===== config.mk =====
export PLATFORM = ihp-sg13g2
export DESIGN_NAME = tree_node_resp_collector
export DESIGN_NICKNAME = d
export VERILOG_FILES = /design/src/rtl/tree_node_resp_collector.sv
export SDC_FILE = /design/constraint.sdc
export NUM_CORES = 1
export LEC_CHECK = 0
export BUFFER_PORTS_ARGS = -buffer_cell sg13g2_buf_4
export CORE_UTILIZATION = 58
export DETAILED_ROUTE_END_ITERATION = 10
export PLACE_DENSITY = 0.89
export SYNTH_ARGS = -nofsm -noshare
export SYNTH_HDL_FRONTEND = slang
export SYNTH_SLANG_ARGS = --single-unit

===== constraint.sdc =====
create_clock -name clk -period 8.5 [get_ports clk]
set_input_delay 1.7 -clock clk [delete_from_list [all_inputs] [get_ports clk]]
set_output_delay 1.7 -clock clk [all_outputs]
set_load 0.01 [all_outputs]

===== src/rtl/tree_node_resp_collector.sv =====
// ============================================================================
// Module   : tree_node_resp_collector
// Purpose  : Round-robin response concentrator for one tree node. Collects
//            one beat per child per round and forwards the beats to the parent
//            through a one-entry register, tagged with the source child index.
// Revision : 1.0 - initial release
// ============================================================================
`default_nettype none

module tree_node_resp_collector #(
    parameter int NUM_CHILD = 10,
    parameter int DATA_W    = 16,
    parameter int SRC_W     = $clog2(NUM_CHILD)
) (
    input  logic                          clk,
    input  logic                          rst,
    input  logic [NUM_CHILD-1:0]          child_valid,
    input  logic [NUM_CHILD*DATA_W-1:0]   child_data,
    output logic [NUM_CHILD-1:0]          child_ready,
    output logic                          up_valid,
    input  logic                          up_ready,
    output logic [DATA_W-1:0]             up_data,
    output logic [SRC_W-1:0]              up_src,
    output logic                          round_done,
    output logic [7:0]                    round_cnt
);

    localparam logic [SRC_W:0]       c_NUM  = (SRC_W+1)'(NUM_CHILD);
    localparam logic [SRC_W-1:0]     c_LAST = SRC_W'(NUM_CHILD - 1);
    localparam logic [NUM_CHILD-1:0] c_ALL  = '1;

    logic [NUM_CHILD-1:0] r_mask;
    logic [SRC_W-1:0]     r_rr_ptr;
    logic                 r_up_valid;
    logic [DATA_W-1:0]    r_up_data;
    logic [SRC_W-1:0]     r_up_src;
    logic                 r_round_done;
    logic [7:0]           r_round_cnt;

    logic [NUM_CHILD-1:0] w_elig;
    logic                 w_found;
    logic [SRC_W-1:0]     w_gidx;
    logic [SRC_W:0]       w_sum;
    logic                 w_slot_free;
    logic                 w_accept;
    logic [NUM_CHILD-1:0] w_grant_oh;
    logic [NUM_CHILD-1:0] w_mask_set;
    logic                 w_complete;
    logic [SRC_W-1:0]     w_rr_next;
    logic [DATA_W-1:0]    w_sel_data;

    assign w_elig = child_valid & ~r_mask;

    // Search upward from the round-robin pointer; the sum stays below
    // 2*NUM_CHILD so a single conditional subtract performs the wrap.
    always_comb begin
        w_found = 1'b0;
        w_gidx  = '0;
        w_sum   = '0;
        for (int k = 0; k < NUM_CHILD; k++) begin
            w_sum = {1'b0, r_rr_ptr} + (SRC_W+1)'(k);
            if (w_sum >= c_NUM) begin
                w_sum = w_sum - c_NUM;
            end
            if (!w_found && w_elig[w_sum[SRC_W-1:0]]) begin
                w_found = 1'b1;
                w_gidx  = w_sum[SRC_W-1:0];
            end
        end
    end

    assign w_slot_free = !r_up_valid || up_ready;
    assign w_accept    = w_found && w_slot_free && !rst;
    assign w_grant_oh  = w_accept ? (NUM_CHILD'(1) << w_gidx) : '0;
    assign w_mask_set  = r_mask | w_grant_oh;
    assign w_complete  = w_accept && (w_mask_set == c_ALL);
    assign w_rr_next   = (w_gidx == c_LAST) ? '0 : w_gidx + SRC_W'(1);
    assign w_sel_data  = child_data[w_gidx*DATA_W +: DATA_W];

    always_ff @(posedge clk or posedge rst) begin
        if (rst) begin
            r_mask       <= '0;
            r_rr_ptr     <= '0;
            r_up_valid   <= 1'b0;
            r_up_data    <= '0;
            r_up_src     <= '0;
            r_round_done <= 1'b0;
            r_round_cnt  <= 8'd0;
        end else begin
            r_round_done <= w_complete;
            if (w_accept) begin
                // An accept during a drain simply replaces the held beat.
                r_up_valid <= 1'b1;
                r_up_data  <= w_sel_data;
                r_up_src   <= w_gidx;
                r_rr_ptr   <= w_rr_next;
                if (w_complete) begin
                    r_mask      <= '0;
                    r_round_cnt <= r_round_cnt + 8'd1;
                end else begin
                    r_mask <= w_mask_set;
                end
            end else if (up_ready) begin
                r_up_valid <= 1'b0;
            end
        end
    end

    assign child_ready = w_grant_oh;
    assign up_valid    = r_up_valid;
    assign up_data     = r_up_data;
    assign up_src      = r_up_src;
    assign round_done  = r_round_done;
    assign round_cnt   = r_round_cnt;

endmodule

`default_nettype wire


After elaboration in Yosys (flattened, before gate mapping)

Index checks and enable logic that the tools add are counted.
Widths: inputs -> output; s select.

Add/subtract/negate cells: 21
$lt $le $gt $ge: 20
Eq/ne operators: 2
Shift operators: 2
Multiplexer cells: 55
Bitwise gates (word level): 3
Reductions and logical operators: 26

Operators with widths:

| kind                 | count |
|---|---|
| $shiftx 160x9->16    | 1 |
| $mux 4               | 21 |
| $lt 4x5->1 const B   | 10 |
| $ge 5x4->1 const B   | 9 |
| $bmux 1 s4           | 10 |
| $sub 4x4->4 const B  | 10 |
| $mux 1               | 22 |
| $add 4x3->5 const B  | 4 |
| $mux 10              | 2 |
| $logic_and 1x1->1    | 12 |
| $logic_not 1->1      | 11 |
| $add 4x2->5 const B  | 2 |
| $add 4x4->5 const B  | 2 |
| $and 10x10->10       | 1 |
| $eq 10x10->1 const B | 1 |
| $not 10->10          | 1 |
| $or 10x10->10        | 1 |
| $shl 1x4->10 const A | 1 |
| $add 8x1->8 const B  | 1 |
| $add 4x1->5 const B  | 1 |
| $add 4x1->4 const B  | 1 |
| $eq 4x4->1 const B   | 1 |
| $ge 4x4->1 const B   | 1 |
| $reduce_and 2->1     | 1 |
| 2 further kinds      | 2 |

Flip-flop bits (word level): 44
Bits of input ports: 173

Depth between registers and ports, before layout

Gate-level depths: netlist of run 1.

Depth in word-level cells: 39
Gate-level depth with buffers: 22
Depth with buffers taken out: 14

Least setup slack after synthesis of run 1

No wires, ideal clock.

Path type: input -> output
Start point: input port child_valid[4]
End point: output port child_ready[8]
Data arrival time: 3.436 ns
Data required time: 6.800 ns
Path slack: 3.364 ns
Stages: 14
Path buffers: 4
Cells stage by stage: nor2b_1 -> mux2_2 -> a221oi_1 -> a221oi_1 -> a221oi_1 -> o21ai_1 -> a221oi_1 -> o21ai_1 -> buf_2 -> buf_4 -> and2_1 -> and2_1 -> buf_2 -> buf_2

Word-level cells in the longest chain between the ends: 34

RTL lines:

| what                            | line | source |
|---|---|---|
| start, declared                 | 17   | `input logic [NUM_CHILD-1:0] child_valid,` |
| $and 10x10->10 *                | 52   | `assign w_elig = child_valid & ~r_mask;` |
| $bmux 1 s4                      | 65   | `if (!w_found && w_elig[w_sum[SRC_W-1:0]]) begin` |
| $mux 1 (not written as such)    | 65   |  |
| $mux 1                          | 65   |  |
| $logic_not 1->1                 | 65   |  |
| $logic_and 1x1->1               | 65   |  |
| $mux 1                          | 65   |  |
| $logic_not 1->1                 | 65   |  |
| [17 not listed]                 | n/a  |  |
| $logic_not 1->1                 | 65   |  |
| $logic_and 1x1->1               | 65   |  |
| $mux 1                          | 65   |  |
| $logic_not 1->1                 | 65   |  |
| $logic_and 1x1->1               | 65   |  |
| $mux 1                          | 65   |  |
| $logic_and 1x1->1 (2 in series) | 73   | `assign w_accept = w_found && w_slot_free && !rst;` |
| $mux 10 *                       | 74   | `assign w_grant_oh = w_accept ? (NUM_CHILD'(1) << w_gidx) : '0;` |
| end, declared                   | 19   | `output logic [NUM_CHILD-1:0] child_ready,` |

Every way passes the cells marked *; elsewhere a longest branch is shown, timed or not. The select of a mux whose other input is x is not followed.

Final worst setup path of run 1

Start point: input port child_valid[7]
End point: output port child_ready[6]

The elaborated chain is that of the path after synthesis.

==> reports/qor.csv, run 1 <==
metric;value;unit
status;finished clean;
share of the synthesized area in the top cell type;0.219;
multi-input logic area;0.00663;mm²
DRT iter0 DRCs;935;
clock net sink count;44;
Reg area;0.00216;mm²
max cap viols;0;
number of port buffers;212;
share of cells above drive strength 1;0.283;
Antenna Nets Post-Route;0;
Critical Path AT;4.11;ns
Critical Path Start;child_valid[7];
Die Wd;165;µm
Netlist cell types;43;
final period utilization;0.684;
Post-Syn Area;0.00982;mm²
Clock Tree Buf Depth;2;
Detail Placement HPWL;29000;µm
synthesis-to-layout area growth;28.6;%
H-tree Lvls;3;
RSZ-0062 raised after global routing;false;
Synth area leader;dfrbpq_1;
n_diodes;0;
post-CTS setup buffers;0;
Yosys warnings;1;
startpoint type of the worst setup path;input port;
initial antenna violation count;0;
Setup WS post-layout;2.69;ns
fmax;172;MHz
dpl ws;2.84;ns
post-synthesis sequential area ratio;0.219;
worst min path class;reg -> reg;
Fin Hold WS;0.294;ns
vias in the first global route;6396;
WL/cell;38.5;µm
Post-Synthesis Net Count;837;
Worst Max-Slew Pin Slew;0.567;ns
clock root buffer;buf_4;
CTS Buf Count;9;
Vert. Die Dim;165;µm
final slew viol count;0;
top cells by count, synth;61 x nand2_1, 48 x o21ai_1, 45 x nor2_1;
first-pass GRT wire length;49900;µm
TNS Setup;0;ns
WS Path Type;in -> out;
first-pass iteration count of the detailed router;5;
core area;0.0167;mm²
clk slew on worst S/H paths;0.04;ns
hold path startpoint;round_cnt[6];
final WL;34100;µm
Remaining Overflow, GRT;0;
max-fanout violation count;0;
Tap Count;0;
NumNets Final;1058;
Avg Synthesized Cell Area;14.8;µm²
GRT Total Usage;0.167;
hold buffer count at cts;0;
pin count of the biggest net entering global routing;9;
Die Area;0.0273;mm²
Clock Latency Late Sink;0.23;ns
crit-path max FO;8;
filler instances;693;
Post-CTS Resized;0;
top-count cell post-synth;nand2_1;
worst r2r src;r_rr_ptr[1];
hold-critical path depth;1;
setup violators final;0;
fin crit period;5.81;ns
row count;34;
CTS tree;built;
FF+latch count, synth;44;
Synth Instances;664;
reg2reg path depth;18;
via count;6840;
DR vias/cell;7.71;
Post-route DRC;0;
CP endpoint kind;output pin;
I/O pin cnt;213;
Hold Vio Cnt, Final;0;
Critical Path RT;6.80;ns
worst-case clock skew;0.00775;ns
starting density of the core;0.590;
Final GP Congestion;0.701;
Slew headroom;0.774;
top_reg_cell synth;dfrbpq_1;
largest cells by area after synthesis;dfrbpq_1 22%, mux4_1 15%, mux2_1 5.9%;
stage by stage:
step | std cells | cell area [µm²] | utilization
floorplan | 664 | 9820 | -
global route | 887 | 12600 | 0.758
detailed placement | 874 | 12500 | 0.749
global placement | 874 | 12500 | 0.749
finish | 887 | 12600 | 0.758
CTS | 887 | 12600 | 0.758
routing by layer:
| layer | global-route usage | wire [µm] | up-vias |
|---|---|---|---|
| Metal2 | 0.421 | 14700 | 3120 |
| Metal5 | 0 | 318 | - |
| Metal3 | 0.249 | 14500 | 699 |
| Metal4 | 0.0201 | 4550 | 46 |
| Metal1 | - | - | 2975 |
cells in the final DEF (no fill, tap or decap), drive strengths merged, types with 28 or more instances in the layout:
| master | netlist | final |
|---|---|---|
| nand3 | 36 | 36 |
| a221oi | 28 | 28 |
| nor2 | 53 | 53 |
| a22oi | 39 | 39 |
| mux2 | 33 | 33 |
| dfrbpq | 44 | 44 |
| mux4 | 38 | 38 |
| a21oi | 29 | 29 |
| nand2 | 62 | 62 |
| buf | 68 | 287 |
| o21ai | 48 | 48 |
logic make-up after synthesis:
group,after synthesis,synth area share
simple gates,290,0.274
compound gates,154,0.170
buf+inv,90,0.106
mux,71,0.209
flops,44,0.219
xor+xnor,15,0.0222
flip-flops by register name, summed over array words and instances (netlist names):
| signal | cells |
|---|---|
| round_cnt | 8 |
| r_mask | 10 |
| up_data | 16 |
| round_done | 1 |
| r_rr_ptr | 4 |
| up_valid | 1 |
| up_src | 4 |
path summary, 6_finish.rpt:
kind                             endpoint  slack, ns
max                        child_ready[6]       2.69
min                          round_cnt[6]       0.29
max reg2reg                  round_cnt[7]       4.07
min reg2reg                  round_cnt[6]       0.29
max in group asynchronous       r_mask[1]       5.93
min in group asynchronous      up_data[2]       1.83
final cells by class:
type,instances,share of cell area
inverter,22,0.0111
clock buffer,9,0.0103
timing repair buffer,278,0.281
multi-input combinational,530,0.525
clock inverter,4,0.00172
sequential,44,0.171
critical path: stages:
cell and delay, ns:
buf_4 0.06, nor2b_1 0.16, mux4_1 0.26, nand2_1 0.08, nand3_1 0.18, or2_1 0.19
nor4_2 0.31, nand3_1 0.22, nand3_1 0.18, buf_1 0.34, and2_1 0.20, and2_1 0.11
buf_4 0.10
Power of run 1 is not shown: default switching activity piles up to over one toggle a cycle in this logic, so the estimate is an artifact.
==> run 2, diff against run 1 <==
--- a/config.mk
+++ b/config.mk
@@ -6,9 +6,9 @@
 export NUM_CORES = 1
 export LEC_CHECK = 0
 export BUFFER_PORTS_ARGS = -buffer_cell sg13g2_buf_4
-export CORE_UTILIZATION = 58
+export CORE_UTILIZATION = 54
 export DETAILED_ROUTE_END_ITERATION = 10
-export PLACE_DENSITY = 0.89
+export PLACE_DENSITY = 0.83
 export SYNTH_ARGS = -nofsm -noshare
 export SYNTH_HDL_FRONTEND = slang
 export SYNTH_SLANG_ARGS = --single-unit
==> constraint.sdc (replaced) <==
create_clock -name clk -period 5.98 [get_ports clk]
set_input_delay 1.196 -clock clk [delete_from_list [all_inputs] [get_ports clk]]
set_output_delay 1.196 -clock clk [all_outputs]
set_load 0.01 [all_outputs]
==> run 2 against run 1 <==
Sequential share of layout area barely moved. First-iteration DRC count fell by 27%. Die area rose by 5.8%. Critical path type unchanged. Largest cell class unchanged.
==> reports/qor.csv, run 2 (synthesis results as in run 1) <==
metric;value;unit;change
GRT Total Usage;0.147;;-0.0199
RSZ-0062 raised after global routing;false;;
Die Area;0.0289;mm²;+5.8%
final slew viol count;0;;unchanged
Die Wd;170;µm;+2.9%
row count;35;;+2.9%
CP cell instances;buf_4, nand2b_1, buf_1, a221oi_1, or3_1, o21ai_1, o21ai_1, nor4_2, nand4_1, nand2_1, buf_1, buf_1, nor2_2, nand2_1, inv_1, buf_4;;
slowest cell delay on critical path;0.32;ns;-0.02 ns
WS Path Type;in -> out;;
CP endpoint kind;output pin;;
clock net sink count;44;;unchanged
max cap viols;0;;unchanged
synthesis-to-layout area growth;28.9;%;
status;finished clean;;
crit-path max FO;8;;unchanged
initial antenna violation count;0;;unchanged
Largest register FFs;16;;unchanged
first-pass GRT wire length;47800;µm;-4.2%
Critical Path RT;4.78;ns;-2.02 ns
Tap Count;0;;unchanged
CP max stage cell;nor4_2;;
I/O pin cnt;213;;unchanged
startpoint type of the worst setup path;input port;;
Worst Max-Slew Pin Slew;0.450;ns;-0.117 ns
Vert. Die Dim;170;µm;+2.9%
R2R setup slack;1.80;ns;-2.27 ns
Clock Latency Late Sink;0.23;ns;about the same
fin crit period;4.78;ns;
commonest non-fill, non-tap cell in the layout;buf_4;;
Max Used Layer;Metal5;;
Critical Path Sink;child_ready[7];;
final WL;32000;µm;-6.1%
core area;0.0178;mm²;+6.8%
Hold Vio Cnt, Final;0;;unchanged
setup violators final;0;;unchanged
DR vias/cell;7.30;;-5.4%
Clock Tree Buf Depth;2;;unchanged
worst-case clock skew;0.00584;ns;-0.00191 ns
Post-CTS Resized;0;;unchanged
number of port buffers;212;;unchanged
H-tree Lvls;3;;unchanged
Worst Path Buf+Inv;6;;+3
Critical Path Start;child_valid[5];;
Critical Path AT;3.59;ns;-0.52 ns
max-fanout violation count;0;;unchanged
share of cells above drive strength 1;0.283;;about the same
DRT iter0 DRCs;685;;-27%
Slew headroom;0.820;;+0.0466
starting density of the core;0.553;;-0.0373
first-pass iteration count of the detailed router;5;;unchanged
TNS Setup;0;ns;unchanged
Post-route DRC;0;;unchanged
clk slew on worst S/H paths;0.04;ns;about the same
r2r endpoint;round_cnt[6];;
Detail Placement HPWL;27600;µm;-4.8%
Antenna Nets Post-Route;0;;unchanged
via count;6500;;-5.0%
hold buffer count at cts;0;;unchanged
CTS tree;built;;
Remaining Overflow, GRT;0;;unchanged
NumNets Final;1062;;+0.38%
pin count of the biggest net entering global routing;9;;unchanged
worst min path class;reg -> reg;;
WL Metal4;2980;µm;-34%
reg2reg path depth;20;;+2
WL/cell;35.9;µm;-6.6%
vias in the first global route;6437;;+0.64%
Final GP Congestion;0.716;;+2.2%
most frequent cells in the layout;221 x buf_4, 69 x buf_1, 61 x nand2_1, 48 x o21ai_1, 45 x nor2_1;;
Metal3 Wirelength;14300;µm;-1.1%
CTS Buf Count;9;;unchanged
Top cell by count, worst path;buf_1;;
fmax;209;MHz;
worst r2r src;r_rr_ptr[0];;
final period utilization;0.800;;
n_diodes;0;;unchanged
Worst path top cell family by delay;simple AND/OR/NAND/NOR gates;;
Metal2 WL;14600;µm;-0.92%
post-CTS setup buffers;0;;unchanged
clock root buffer;buf_4;;
Levels on crit path;16;;+3
run 2: changes by cell type in the layout (fill, tap and decap cells not counted), sizes merged:
cell	previous run	this run
buf	287	291
run 2: worst min path at each step:
stage | slack (ns) | startpoint | cells past startpoint | end
final | 0.29 | round_cnt[7] | 1 | round_cnt[7]
after global routing | 0.31 | round_cnt[7] | 1 | round_cnt[7]
after CTS | 0.29 | round_cnt[7] | 1 | round_cnt[7]
after detailed placement | 0.28 | round_cnt[7] | 1 | round_cnt[7]
after global placement | 0.27 | round_cnt[7] | 1 | round_cnt[7]
after floorplan | 0.28 | round_cnt[7] | 1 | round_cnt[7]
run 2: cell type report:
| class | count | area (µm²) |
|---|---|---|
| Multi-Input combinational cell | 530 | 6630 |
| Fill cell | 815 | 5120 |
| Timing Repair Buffer | 282 | 3590 |
| Sequential cell | 44 | 2160 |
| Inverter | 22 | 140 |
| Clock buffer | 9 | 131 |
| Clock inverter | 4 | 21.8 |
run 2: routing by layer:
metal   GRT usage  up-vias
Metal1          -     2980
Metal2      0.365     3047
Metal3      0.228      459
Metal4     0.0136       14
Metal5          0        -
run 2: through the flow:
step                       util  instances  instance area (µm²)  setup WS (ns)  hold WS [ns]
after floorplan               -        664                 9820           1.85         0.281
after detailed placement  0.704        878                12500           1.29         0.279
final                     0.712        891                12700           1.20         0.289
after global placement    0.704        878                12500           1.41         0.273
after CTS                 0.712        891                12700           1.28         0.292
after global routing      0.712        891                12700          0.973         0.306
Power of run 2 is left out for the same reason.
==> run 3, diff against run 2 <==
--- a/config.mk
+++ b/config.mk
@@ -5,10 +5,11 @@
 export SDC_FILE = /design/constraint.sdc
 export NUM_CORES = 1
 export LEC_CHECK = 0
+export ABC_AREA = 1
 export BUFFER_PORTS_ARGS = -buffer_cell sg13g2_buf_4
-export CORE_UTILIZATION = 54
+export CORE_UTILIZATION = 47
 export DETAILED_ROUTE_END_ITERATION = 10
-export PLACE_DENSITY = 0.83
+export PLACE_DENSITY = 0.79
 export SYNTH_ARGS = -nofsm -noshare
 export SYNTH_HDL_FRONTEND = slang
 export SYNTH_SLANG_ARGS = --single-unit
==> constraint.sdc (replaced) <==
create_clock -name clk -period 4.4 [get_ports clk]
set_input_delay 0.88 -clock clk [delete_from_list [all_inputs] [get_ports clk]]
set_output_delay 0.88 -clock clk [all_outputs]
set_load 0.01 [all_outputs]
==> run 3 against run 2 <==
Critical endpoint is now child_ready[8]. Setup slack worse by 0.75 ns. Via count decreased by 5.4%. Critical path type unchanged. Wire length decreased by 12%.
==> reports/qor.csv, run 3 <==
metric;value;unit;change
status;finished clean;;
pin count of the biggest net entering global routing;9;;unchanged
Clock Tree Buf Depth;2;;unchanged
synthesis-to-layout area growth;38.4;%;
Vert. Die Dim;168;µm;-0.86%
Worst path top cell family by delay;simple AND/OR/NAND/NOR gates;;
Remaining Overflow, GRT;0;;unchanged
Slew headroom;0.853;;+0.0326
CP endpoint kind;output pin;;
DR vias/cell;6.16;;-15%
vias in the first global route;6210;;-3.5%
number of port buffers;212;;unchanged
hold buffer count at cts;0;;unchanged
Final Instance Area;0.0116;mm²;-8.6%
Largest register FFs;16;;unchanged
DRT iter0 DRCs;438;;-36%
Synth area leader;dfrbpq_1;;
Synth Instances;759;;+14%
core area;0.0171;mm²;-3.9%
Antenna Nets Post-Route;0;;unchanged
worst-case clock skew;0.00855;ns;+0.00272 ns
first-pass GRT wire length;43400;µm;-9.0%
NumNets Final;1168;;+10%
Critical Path RT;3.52;ns;-1.26 ns
Post-Syn Area;0.00837;mm²;-15%
Top cell by count, worst path;inv_1;;
most frequent cells in the layout;221 x buf_4, 156 x nand2_1, 82 x inv_1, 77 x nor2_1, 67 x nor2b_1;;
clk slew on worst S/H paths;0.05;ns;about the same
commonest non-fill, non-tap cell in the layout;buf_4;;
WS Path Type;in -> out;;
first-pass iteration count of the detailed router;5;;unchanged
Worst Path Buf+Inv;6;;unchanged
final slew viol count;0;;unchanged
I/O pin cnt;213;;unchanged
fin crit period;3.95;ns;
top-count cell post-synth;nand2_1;;
final WL;28300;µm;-12%
clock root buffer;buf_4;;
Worst Max-Slew Pin Slew;0.369;ns;-0.0817 ns
setup violators final;0;;unchanged
Netlist cell types;30;;-30%
initial antenna violation count;0;;unchanged
Detail Placement HPWL;24700;µm;-10%
row count;34;;-2.9%
slowest cell delay on critical path;0.28;ns;-0.04 ns
top_reg_cell synth;dfrbpq_1;;
Post-Synthesis Net Count;932;;+11%
share of the synthesized area in the top cell type;0.258;;+0.0383
CP max stage cell;nand4_1;;
CP cell instances;buf_4, inv_1, nor2_1, o21ai_1, inv_1, nand2_1, nand3_1, nand2_1, nor2b_1, nor3_2, nand4_1, nor2_1, nand3_1, nor3_1, nor2b_1, inv_2, nor2_2, nand2_2, inv_1, buf_4;;
Clock Latency Late Sink;0.23;ns;about the same
crit-path max FO;8;;unchanged
final period utilization;0.899;;
RSZ-0062 raised after global routing;false;;
n_diodes;0;;unchanged
Post-CTS Resized;0;;unchanged
CTS Buf Count;9;;unchanged
DP Area;0.0114;mm²;-8.7%
H-tree Lvls;3;;unchanged
Die Wd;168;µm;-0.86%
startpoint type of the worst setup path;input port;;
GRT Total Usage;0.135;;-0.0129
max-fanout violation count;0;;unchanged
max cap viols;0;;unchanged
WL/cell;28.4;µm;-21%
via count;6146;;-5.4%
post-CTS setup buffers;0;;unchanged
share of cells above drive strength 1;0.278;;-0.00499
fmax;253;MHz;
Die Area;0.0284;mm²;-1.7%
Critical Path AT;3.07;ns;-0.52 ns
Post-route DRC;0;;unchanged
starting density of the core;0.490;;-0.0630
post-synthesis sequential area ratio;0.258;;+0.0383
Tap Count;0;;unchanged
clock net sink count;44;;unchanged
CTS tree;built;;
FF+latch count, synth;44;;unchanged
top cells by count, synth;156 x nand2_1, 78 x inv_1, 77 x nor2_1;;
Avg Synthesized Cell Area;11.0;µm²;-26%
Hold Vio Cnt, Final;0;;unchanged
Yosys warnings;1;;unchanged
largest cells by area after synthesis;dfrbpq_1 26%, nand2_1 14%, nor2b_1 7.3%;;
TNS Setup;0;ns;unchanged
Final GP Congestion;0.658;;-8.1%
worst min path class;reg -> reg;;
run 3: per-stage QoR:
stage                     hold WS (ns)  std cells  setup slack (ns)   util
final                            0.322        997             0.446  0.678
after global routing             0.339        997             0.184  0.678
after CTS                        0.330        997             0.524  0.678
after detailed placement         0.311        984             0.524  0.669
after global placement           0.288        984             0.530  0.669
after floorplan                  0.292        759             0.944      -
run 3: cells by family after synthesis:
logic type | synth area share
xor gates and xnor gates | 0.0156
DFF | 0.258
and+or+nand+nor | 0.485
AOI/OAI and AO/OA | 0.145
buffers and inverters | 0.0959
run 3: final cells by class:
| class | instances | area, µm² |
|---|---|---|
| Multi-Input combinational cell | 602 | 5410 |
| Timing Repair Buffer | 255 | 3390 |
| Sequential cell | 44 | 2160 |
| Fill cell | 909 | 5510 |
| Clock buffer | 9 | 131 |
| Inverter | 83 | 475 |
| Clock inverter | 4 | 21.8 |
run 3: tightest hold or removal path: cells and delay by family (launching register included):
family / cells / cell delay, ns
DFF: 1 / 0.19
AOI/OAI and AO/OA: 1 / 0.06
buffers and inverters: 1 / 0.04
run 3: routing by layer:
metal	GRT usage	vias up	share of wire	wire length, µm
Metal5	0	-	0.000035	1
Metal4	0.00257	2	0.057	1620
Metal3	0.210	283	0.44	12500
Metal2	0.341	2868	0.50	14200
Metal1	-	2993	-	-
run 3: path summary, 6_finish.rpt:
check	cells past startpoint	start	slack, ns	to
worst min register to register	2	up_src[0]	0.32	up_src[0]
max in group asynchronous	4	rst	2.94	round_done
worst max register to register	26	r_rr_ptr[0]	0.72	round_cnt[6]
worst min-delay path	2	up_src[0]	0.32	up_src[0]
worst max-delay path	20	child_valid[4]	0.45	child_ready[8]
min in group asynchronous	3	rst	1.13	r_rr_ptr[0]
Power of run 3 is left out for the same reason.
